--- config.mk ---
export PLATFORM = asap7
export DESIGN_NAME = alu_seq
export DESIGN_NICKNAME = d
export VERILOG_FILES = /design/src/rtl/alu_seq.sv
export SDC_FILE = /design/constraint.sdc
export NUM_CORES = 1
export LEC_CHECK = 0
export ABC_AREA = 1
export BUFFER_PORTS_ARGS = -buffer_cell BUFx2_ASAP7_75t_R
export CAP_MARGIN = 25
export CORE_MARGIN = 1
export CORE_UTILIZATION = 45
export CORNER = TC
export DETAILED_ROUTE_END_ITERATION = 10
export MAX_ROUTING_LAYER = M5
export PLACE_DENSITY = 0.74
export SKIP_LAST_GASP = 1
export SLEW_MARGIN = 0
export SYNTH_ARGS = -nofsm -noshare
export SYNTH_HDL_FRONTEND = slang
export SYNTH_SLANG_ARGS = --single-unit
export TNS_END_PERCENT = 20
--- constraint.sdc ---
# times in ps, capacitances in fF
create_clock -name clk -period 730 [get_ports clk]
set_input_delay 73 -clock clk [delete_from_list [all_inputs] [get_ports clk]]
set_output_delay 73 -clock clk [all_outputs]
set_load 1 [all_outputs]
--- src/rtl/alu_seq.sv ---
// alu_seq: registered ALU with valid/ready handshakes, status flags and a one-bit-per-cycle shifter; ALU_SAT_EN enables signed saturation on ADD/SUBST
module alu_seq #(
  parameter int WIDTH = 16,
  parameter int SHW   = $clog2(WIDTH)
) (
  input  logic             clk,
  input  logic             rst_n,
  input  logic             in_valid,
  output logic             in_ready,
  input  logic [2:0]       mode,
  input  logic [WIDTH-1:0] in1,
  input  logic [WIDTH-1:0] in2,
  output logic             out_valid,
  input  logic             out_ready,
  output logic [WIDTH-1:0] result,
  output logic             flag_z,
  output logic             flag_n,
  output logic             flag_c,
  output logic             flag_v,
  output logic             busy
);
  localparam int M = WIDTH - 1;

  typedef enum logic [1:0] {IDLE, SHIFT, HOLD} state_t;

  state_t           state_q, state_d;
  logic [WIDTH-1:0] res_q, res_d;
  logic             z_q, z_d, n_q, n_d, c_q, c_d, v_q, v_d;
  logic [SHW-1:0]   cnt_q, cnt_d;
  logic             left_q, left_d;

  logic [WIDTH:0]   sum, dif;
  logic [WIDTH-1:0] alu_r, sat_r, sh_w;
  logic             alu_c, alu_v, ovf_add, ovf_sub, sh_c, shift_op;
  logic [SHW-1:0]   amt;

  // Single-cycle datapath: arithmetic, logic, and the zero-amount shift case
  always_comb begin
    sum      = {1'b0, in1} + {1'b0, in2};
    dif      = {1'b0, in1} - {1'b0, in2};
    ovf_add  = (in1[M] == in2[M]) && (sum[M] != in1[M]);
    ovf_sub  = (in1[M] != in2[M]) && (dif[M] != in1[M]);
    sat_r    = {in1[M], {(WIDTH-1){~in1[M]}}};
    amt      = in2[SHW-1:0];
    shift_op = mode[2:1] == 2'b01;
    alu_r    = '0;
    alu_c    = 1'b0;
    alu_v    = 1'b0;
    case (mode)
      3'd0: begin
        alu_r = sum[M:0];
        alu_c = sum[WIDTH];
        alu_v = ovf_add;
      end
      3'd1: begin
        alu_r = dif[M:0];
        alu_c = dif[WIDTH];
        alu_v = ovf_sub;
      end
      3'd2,
      3'd3: alu_r = in1;
      3'd4: alu_r = in1 & in2;
      3'd5: alu_r = in1 | in2;
      3'd6: alu_r = ~in1;
      default: alu_r = in1 ^ in2;
    endcase
`ifdef ALU_SAT_EN
    if (alu_v) alu_r = sat_r;
`endif
  end

  // One iterative shift step on the working value held in the result register
  always_comb begin
    sh_w = left_q ? {res_q[M-1:0], 1'b0} : {1'b0, res_q[M:1]};
    sh_c = left_q ? res_q[M] : res_q[0];
  end

  // Next-state and datapath register updates for IDLE / SHIFT / HOLD
  always_comb begin
    state_d = state_q;
    res_d   = res_q;
    z_d     = z_q;
    n_d     = n_q;
    c_d     = c_q;
    v_d     = v_q;
    cnt_d   = cnt_q;
    left_d  = left_q;
    case (state_q)
      IDLE: begin
        if (in_valid) begin
          if (shift_op && amt != '0) begin
            res_d   = in1;
            cnt_d   = amt;
            left_d  = mode[0];
            c_d     = 1'b0;
            v_d     = 1'b0;
            state_d = SHIFT;
          end else begin
            res_d   = alu_r;
            z_d     = alu_r == '0;
            n_d     = alu_r[M];
            c_d     = alu_c;
            v_d     = alu_v;
            state_d = HOLD;
          end
        end
      end
      SHIFT: begin
        res_d = sh_w;
        c_d   = sh_c;
        cnt_d = cnt_q - 1'b1;
        if (cnt_q == SHW'(1)) begin
          z_d     = sh_w == '0;
          n_d     = sh_w[M];
          state_d = HOLD;
        end
      end
      HOLD: state_d = out_ready ? IDLE : HOLD;
      default: state_d = IDLE;
    endcase
  end

  // State and datapath registers; reset aborts any operation in flight
  always_ff @(posedge clk or negedge rst_n) begin
    if (!rst_n) begin
      state_q <= IDLE;
      res_q   <= '0;
      z_q     <= 1'b0;
      n_q     <= 1'b0;
      c_q     <= 1'b0;
      v_q     <= 1'b0;
      cnt_q   <= '0;
      left_q  <= 1'b0;
    end else begin
      state_q <= state_d;
      res_q   <= res_d;
      z_q     <= z_d;
      n_q     <= n_d;
      c_q     <= c_d;
      v_q     <= v_d;
      cnt_q   <= cnt_d;
      left_q  <= left_d;
    end
  end

  assign in_ready  = state_q == IDLE;
  assign busy      = state_q != IDLE;
  assign out_valid = state_q == HOLD;
  assign result    = res_q;
  assign flag_z    = z_q;
  assign flag_n    = n_q;
  assign flag_c    = c_q;
  assign flag_v    = v_q;
endmodule

==> reports/qor.log <==
[run_status] result of the run finished, final reports clean
[place] gp weighted congestion 0.6861
[finish] share of final-layout standard cells stronger than drive strength 1 21.59%
[global_route] pin count of the biggest net entering global routing 33
[sta] worst slew slack as a fraction of its limit 52.85%
[yosys] xor and xnor fraction of the mapped netlist area 4.234%
[worst_setup_path] peak fanout along the critical path 18
[yosys] syn avg cell area 0.1063 um2
[yosys] synthesized-area fraction occupied by ao, oa, aoi and oai cells 33.89%
[sta] number of slew-limit violations in the final report 0
[worst_setup_path] ordered cell list for the critical path INVx1 > NOR2x1 > INVx1 > AO21x1 > OR4x1 > OA21x2 > AOI21x1
[finish] final net count 820
[route] via count 6067
[cts] worst-case clock buffer depth 2
[yosys] simple-gate share of the synthesized area 36.84%
[cts] CTS tree built
[global_route] first-pass GRT wire length 2.679 mm
[power] ratio of total power to cell area 4368 mW/mm2
[yosys] post-synthesis share of cell area spent on full adders, half adders and majority gates 0.8853%
[route] aggregate routed wire length 1.676 mm
[floorplanning] Core Box Area 163.8 um2
[worst_setup_path] cell family contributing the most delay on the critical path buffers and inverters
[yosys] combinational family with the most area after synthesis simple AND/OR/NAND/NOR gates
[worst_setup_path] start-to-end type of the worst setup path reg2reg
[sta] peak clock frequency supported by timing 2573 MHz
[global_route] total routing resource utilization after global routing 11.76%
[cts] clock root buffer master BUFx4
[worst_setup_path] cell seen most often among critical-path stages INVx1
[sta] setup repair after global routing missed its margin false
[job] Max-cap violations 0
[power] sequential share of power 23.8%
[place] number of buffers added on ports 61
[floorplanning] effective utilization at floorplan 46.26%
[finish] post-route core utilization 50.08%
[route] vias per std cell 6.958
[route] initial drt markers 127
[floorplanning] io pins 62
[cts] Hold-fix buffers, CTS 0
[floorplanning] die height 14.97 um
[worst_setup_path] largest stage delay on the critical path 86 ps
[yosys] sequential cell area fraction in the yosys report 13.51%
[sta] Final min period 388.7 ps
[sta] Tightest Pin Transition 150.9 ps
[sta] worst-case clock skew 3.419 ps
[cts] maximum level of the CTS H-tree 1
[sta] final setup vio count 0
[finish] antenna diode instance count 0
[power] Clk network pwr share 6.1%
[cts] clock buffer count from CTS 3
[power] leakage power of the design 54.77 nW
[yosys] predominant post-synthesis flop cell DFFASRHQNx1
[route] residual antenna-violating net count after detailed routing 0
[power] sum of internal, switching and leakage power 0.0003583 W
[yosys] proportion of synthesized flip-flops having asynchronous set or reset 100.0%
[power] Net Sw Frac 50.15%
[worst_setup_path] crit path buf inv count 2
[route] Remaining DRCs 0
[yosys] number of unique standard cell types used by synthesis 41
[global_route] total overflow reported by the global router 0
[yosys] post-synthesis instance area 75.76 um2
[power] IR Drop Worst-Case VDD 1.510 mV
[route] router iterations before antenna repair 4
[worst_setup_path] category of the worst setup path launch point flop
[power] internal power contribution 0.0001786 W
[sta] final period utilization 53.25%
[place] cell area after placement 81.65 um2
[worst_setup_path] Setup crit end kind flop
[worst_setup_path] master of the slowest instance on the critical path DFFASRHQNx1
[cts] Sink Count 27
[floorplanning] Horiz. Die Dim 14.97 um
[power] portion of total power attributed to combinational logic 70.1%
[yosys] post-synthesis instance total 713
[finish] layout-stage area growth over the synthesis result 8.275%
[worst_setup_path] arrival time at the worst endpoint 427 ps
[yosys] flops & latches, synth 27
[cts] clock slew at the register clock pins of the worst setup and hold paths 28 ps
[cts] number of buffers inserted to repair setup after CTS 0
[finish] summed area of non-filler cells in the final layout 82.03 um2
[global_route] number of global-route vias before repair 5464
[cts] post-cts gate resize count 0
[cts] clock latency on the worst-skew pair 55 ps
[floorplanning] Die Footprint 224.2 um2
[min_path] worst hold path type in2async
[place] post-DP HPWL 1.427 mm
[floorplanning] number of rows created at floorplan 47
[worst_setup_path] Crit path required time 768 ps
[route] WL/cell 1.922 um
[yosys] Synth Warn # 1
[sta] hold slack 31.25 ps
[sta] final count of hold timing violations 0
[sta] Final TNS setup 0 ps
[power] power dissipated by switching net loads 0.0001797 W
power groups by stage:
stage / clock (W) / combinational [W] / sequential [W]
final: 0.0000219 / 0.000251 / 0.0000853
after global routing: 0.0000233 / 0.000264 / 0.0000865
after CTS: 0.0000222 / 0.000251 / 0.0000853
after detailed placement: 0 / 0.000250 / 0.0000866
after global placement: 0 / 0.000249 / 0.0000865
after floorplan: 0 / 0.000212 / 0.0000826
layout make-up:
type                       instances  area [um2]
multi-input combinational        537       57.46
tie                               27       1.181
tap                               94       2.741
fill                             912       81.75
timing repair buffer              62       4.534
clock buffer                       4      0.3791
sequential                        27       10.24
inverter                         121       5.497
worst register-to-register path, delay by kind of cell, from the launching register on:
family	cells	stage delay [ps]
simple gates	2	85
buf+inv	2	115
compound gates	3	86
flops	1	86
placed cells by master, fill, tap and decap left out, types with 5 or more instances in the layout:
| cell | count |
|---|---|
| OAI21x1 | 66 |
| NAND3x1 | 17 |
| AO221x1 | 8 |
| NOR3x1 | 8 |
| OAI22x1 | 5 |
| DFFASRHQNx1 | 27 |
| XOR2x2 | 9 |
| AO32x1 | 8 |
| OA21x2 | 14 |
| AOI22x1 | 6 |
| AO21x1 | 40 |
| XNOR2x2 | 11 |
| OR3x1 | 7 |
| NAND2x1 | 80 |
| INVx2 | 5 |
| AND2x2 | 36 |
| OA22x2 | 6 |
| INVx1 | 113 |
| AOI21x1 | 58 |
| TIEHIx1 | 27 |
| BUFx2 | 62 |
| NOR2x1 | 113 |
| AND3x1 | 10 |
| NAND2x2 | 7 |
final timing paths:
kind | start | end | slack (ps) | depth (start not counted)
max | state_q[1]$_DFFE_PN0P_ | flag_z$_DFFE_PN0P_ | 341 | 7
min | rst_n | cnt_q[3]$_DFFE_PN0P_ | 31 | 1
min in group clk | out_ready | state_q[1]$_DFFE_PN0P_ | 39 | 3
max reg2reg | state_q[1]$_DFFE_PN0P_ | flag_z$_DFFE_PN0P_ | 341 | 7
max in group asynchronous | rst_n | flag_z$_DFFE_PN0P_ | 669 | 1
min reg2reg | cnt_q[3]$_DFFE_PN0P_ | cnt_q[3]$_DFFE_PN0P_ | 57 | 1
layer usage:
| layer | vias to the layer above | wire, um | global-route usage [%] |
|---|---|---|---|
| M2 | 3247 | 682 | 23.18 |
| M7 | - | 0 | - |
| M1 | 2432 | - | - |
| M5 | 0 | 26 | 1.309 |
| M4 | 29 | 161 | 0.8387 |
| M3 | 359 | 806 | 18.24 |
| M6 | 0 | 0 | - |
cell usage after synthesis (all sizes together), types with 7 or more instances:
library cell | number | area (um2)
AND3 | 10 | 0.8748
AO32 | 8 | 0.9331
AOI21 | 58 | 6.765
AND2 | 37 | 3.295
NAND2 | 87 | 8.019
OA21 | 14 | 1.429
AO221 | 8 | 1.166
NAND3 | 17 | 2.726
NOR3 | 8 | 1.283
BUF | 27 | 2.522
OAI21 | 66 | 7.698
DFFASRHQN | 27 | 10.24
OR3 | 7 | 0.6124
INV | 121 | 5.497
XNOR2 | 11 | 1.764
AO21 | 41 | 3.601
XOR2 | 9 | 1.443
NOR2 | 115 | 10.18
state kept, by name, summed over array words and instances, names as in the netlist:
name,cells
cnt_q,4
flag_c,1
flag_n,1
flag_v,1
flag_z,1
left_q,1
result,16
state_q,2
kinds of logic after synthesis:
logic type               after synthesis
other                                  1
adder cells (fa/ha/maj)                4
buffers and inverters                148
AND/OR/NAND/NOR                      290
flip-flops                            27
XOR/XNOR                              20
AO/OA/AOI/OAI                        223
stage by stage:
step / std cells / setup WS (ps)
floorplan: 739 / 330.9
CTS: 872 / 343.6
global route: 872 / 328.8
finish: 872 / 341.3
detailed placement: 868 / 289.3
global placement: 868 / 296.3
Power figures use the tool's default switching activity.
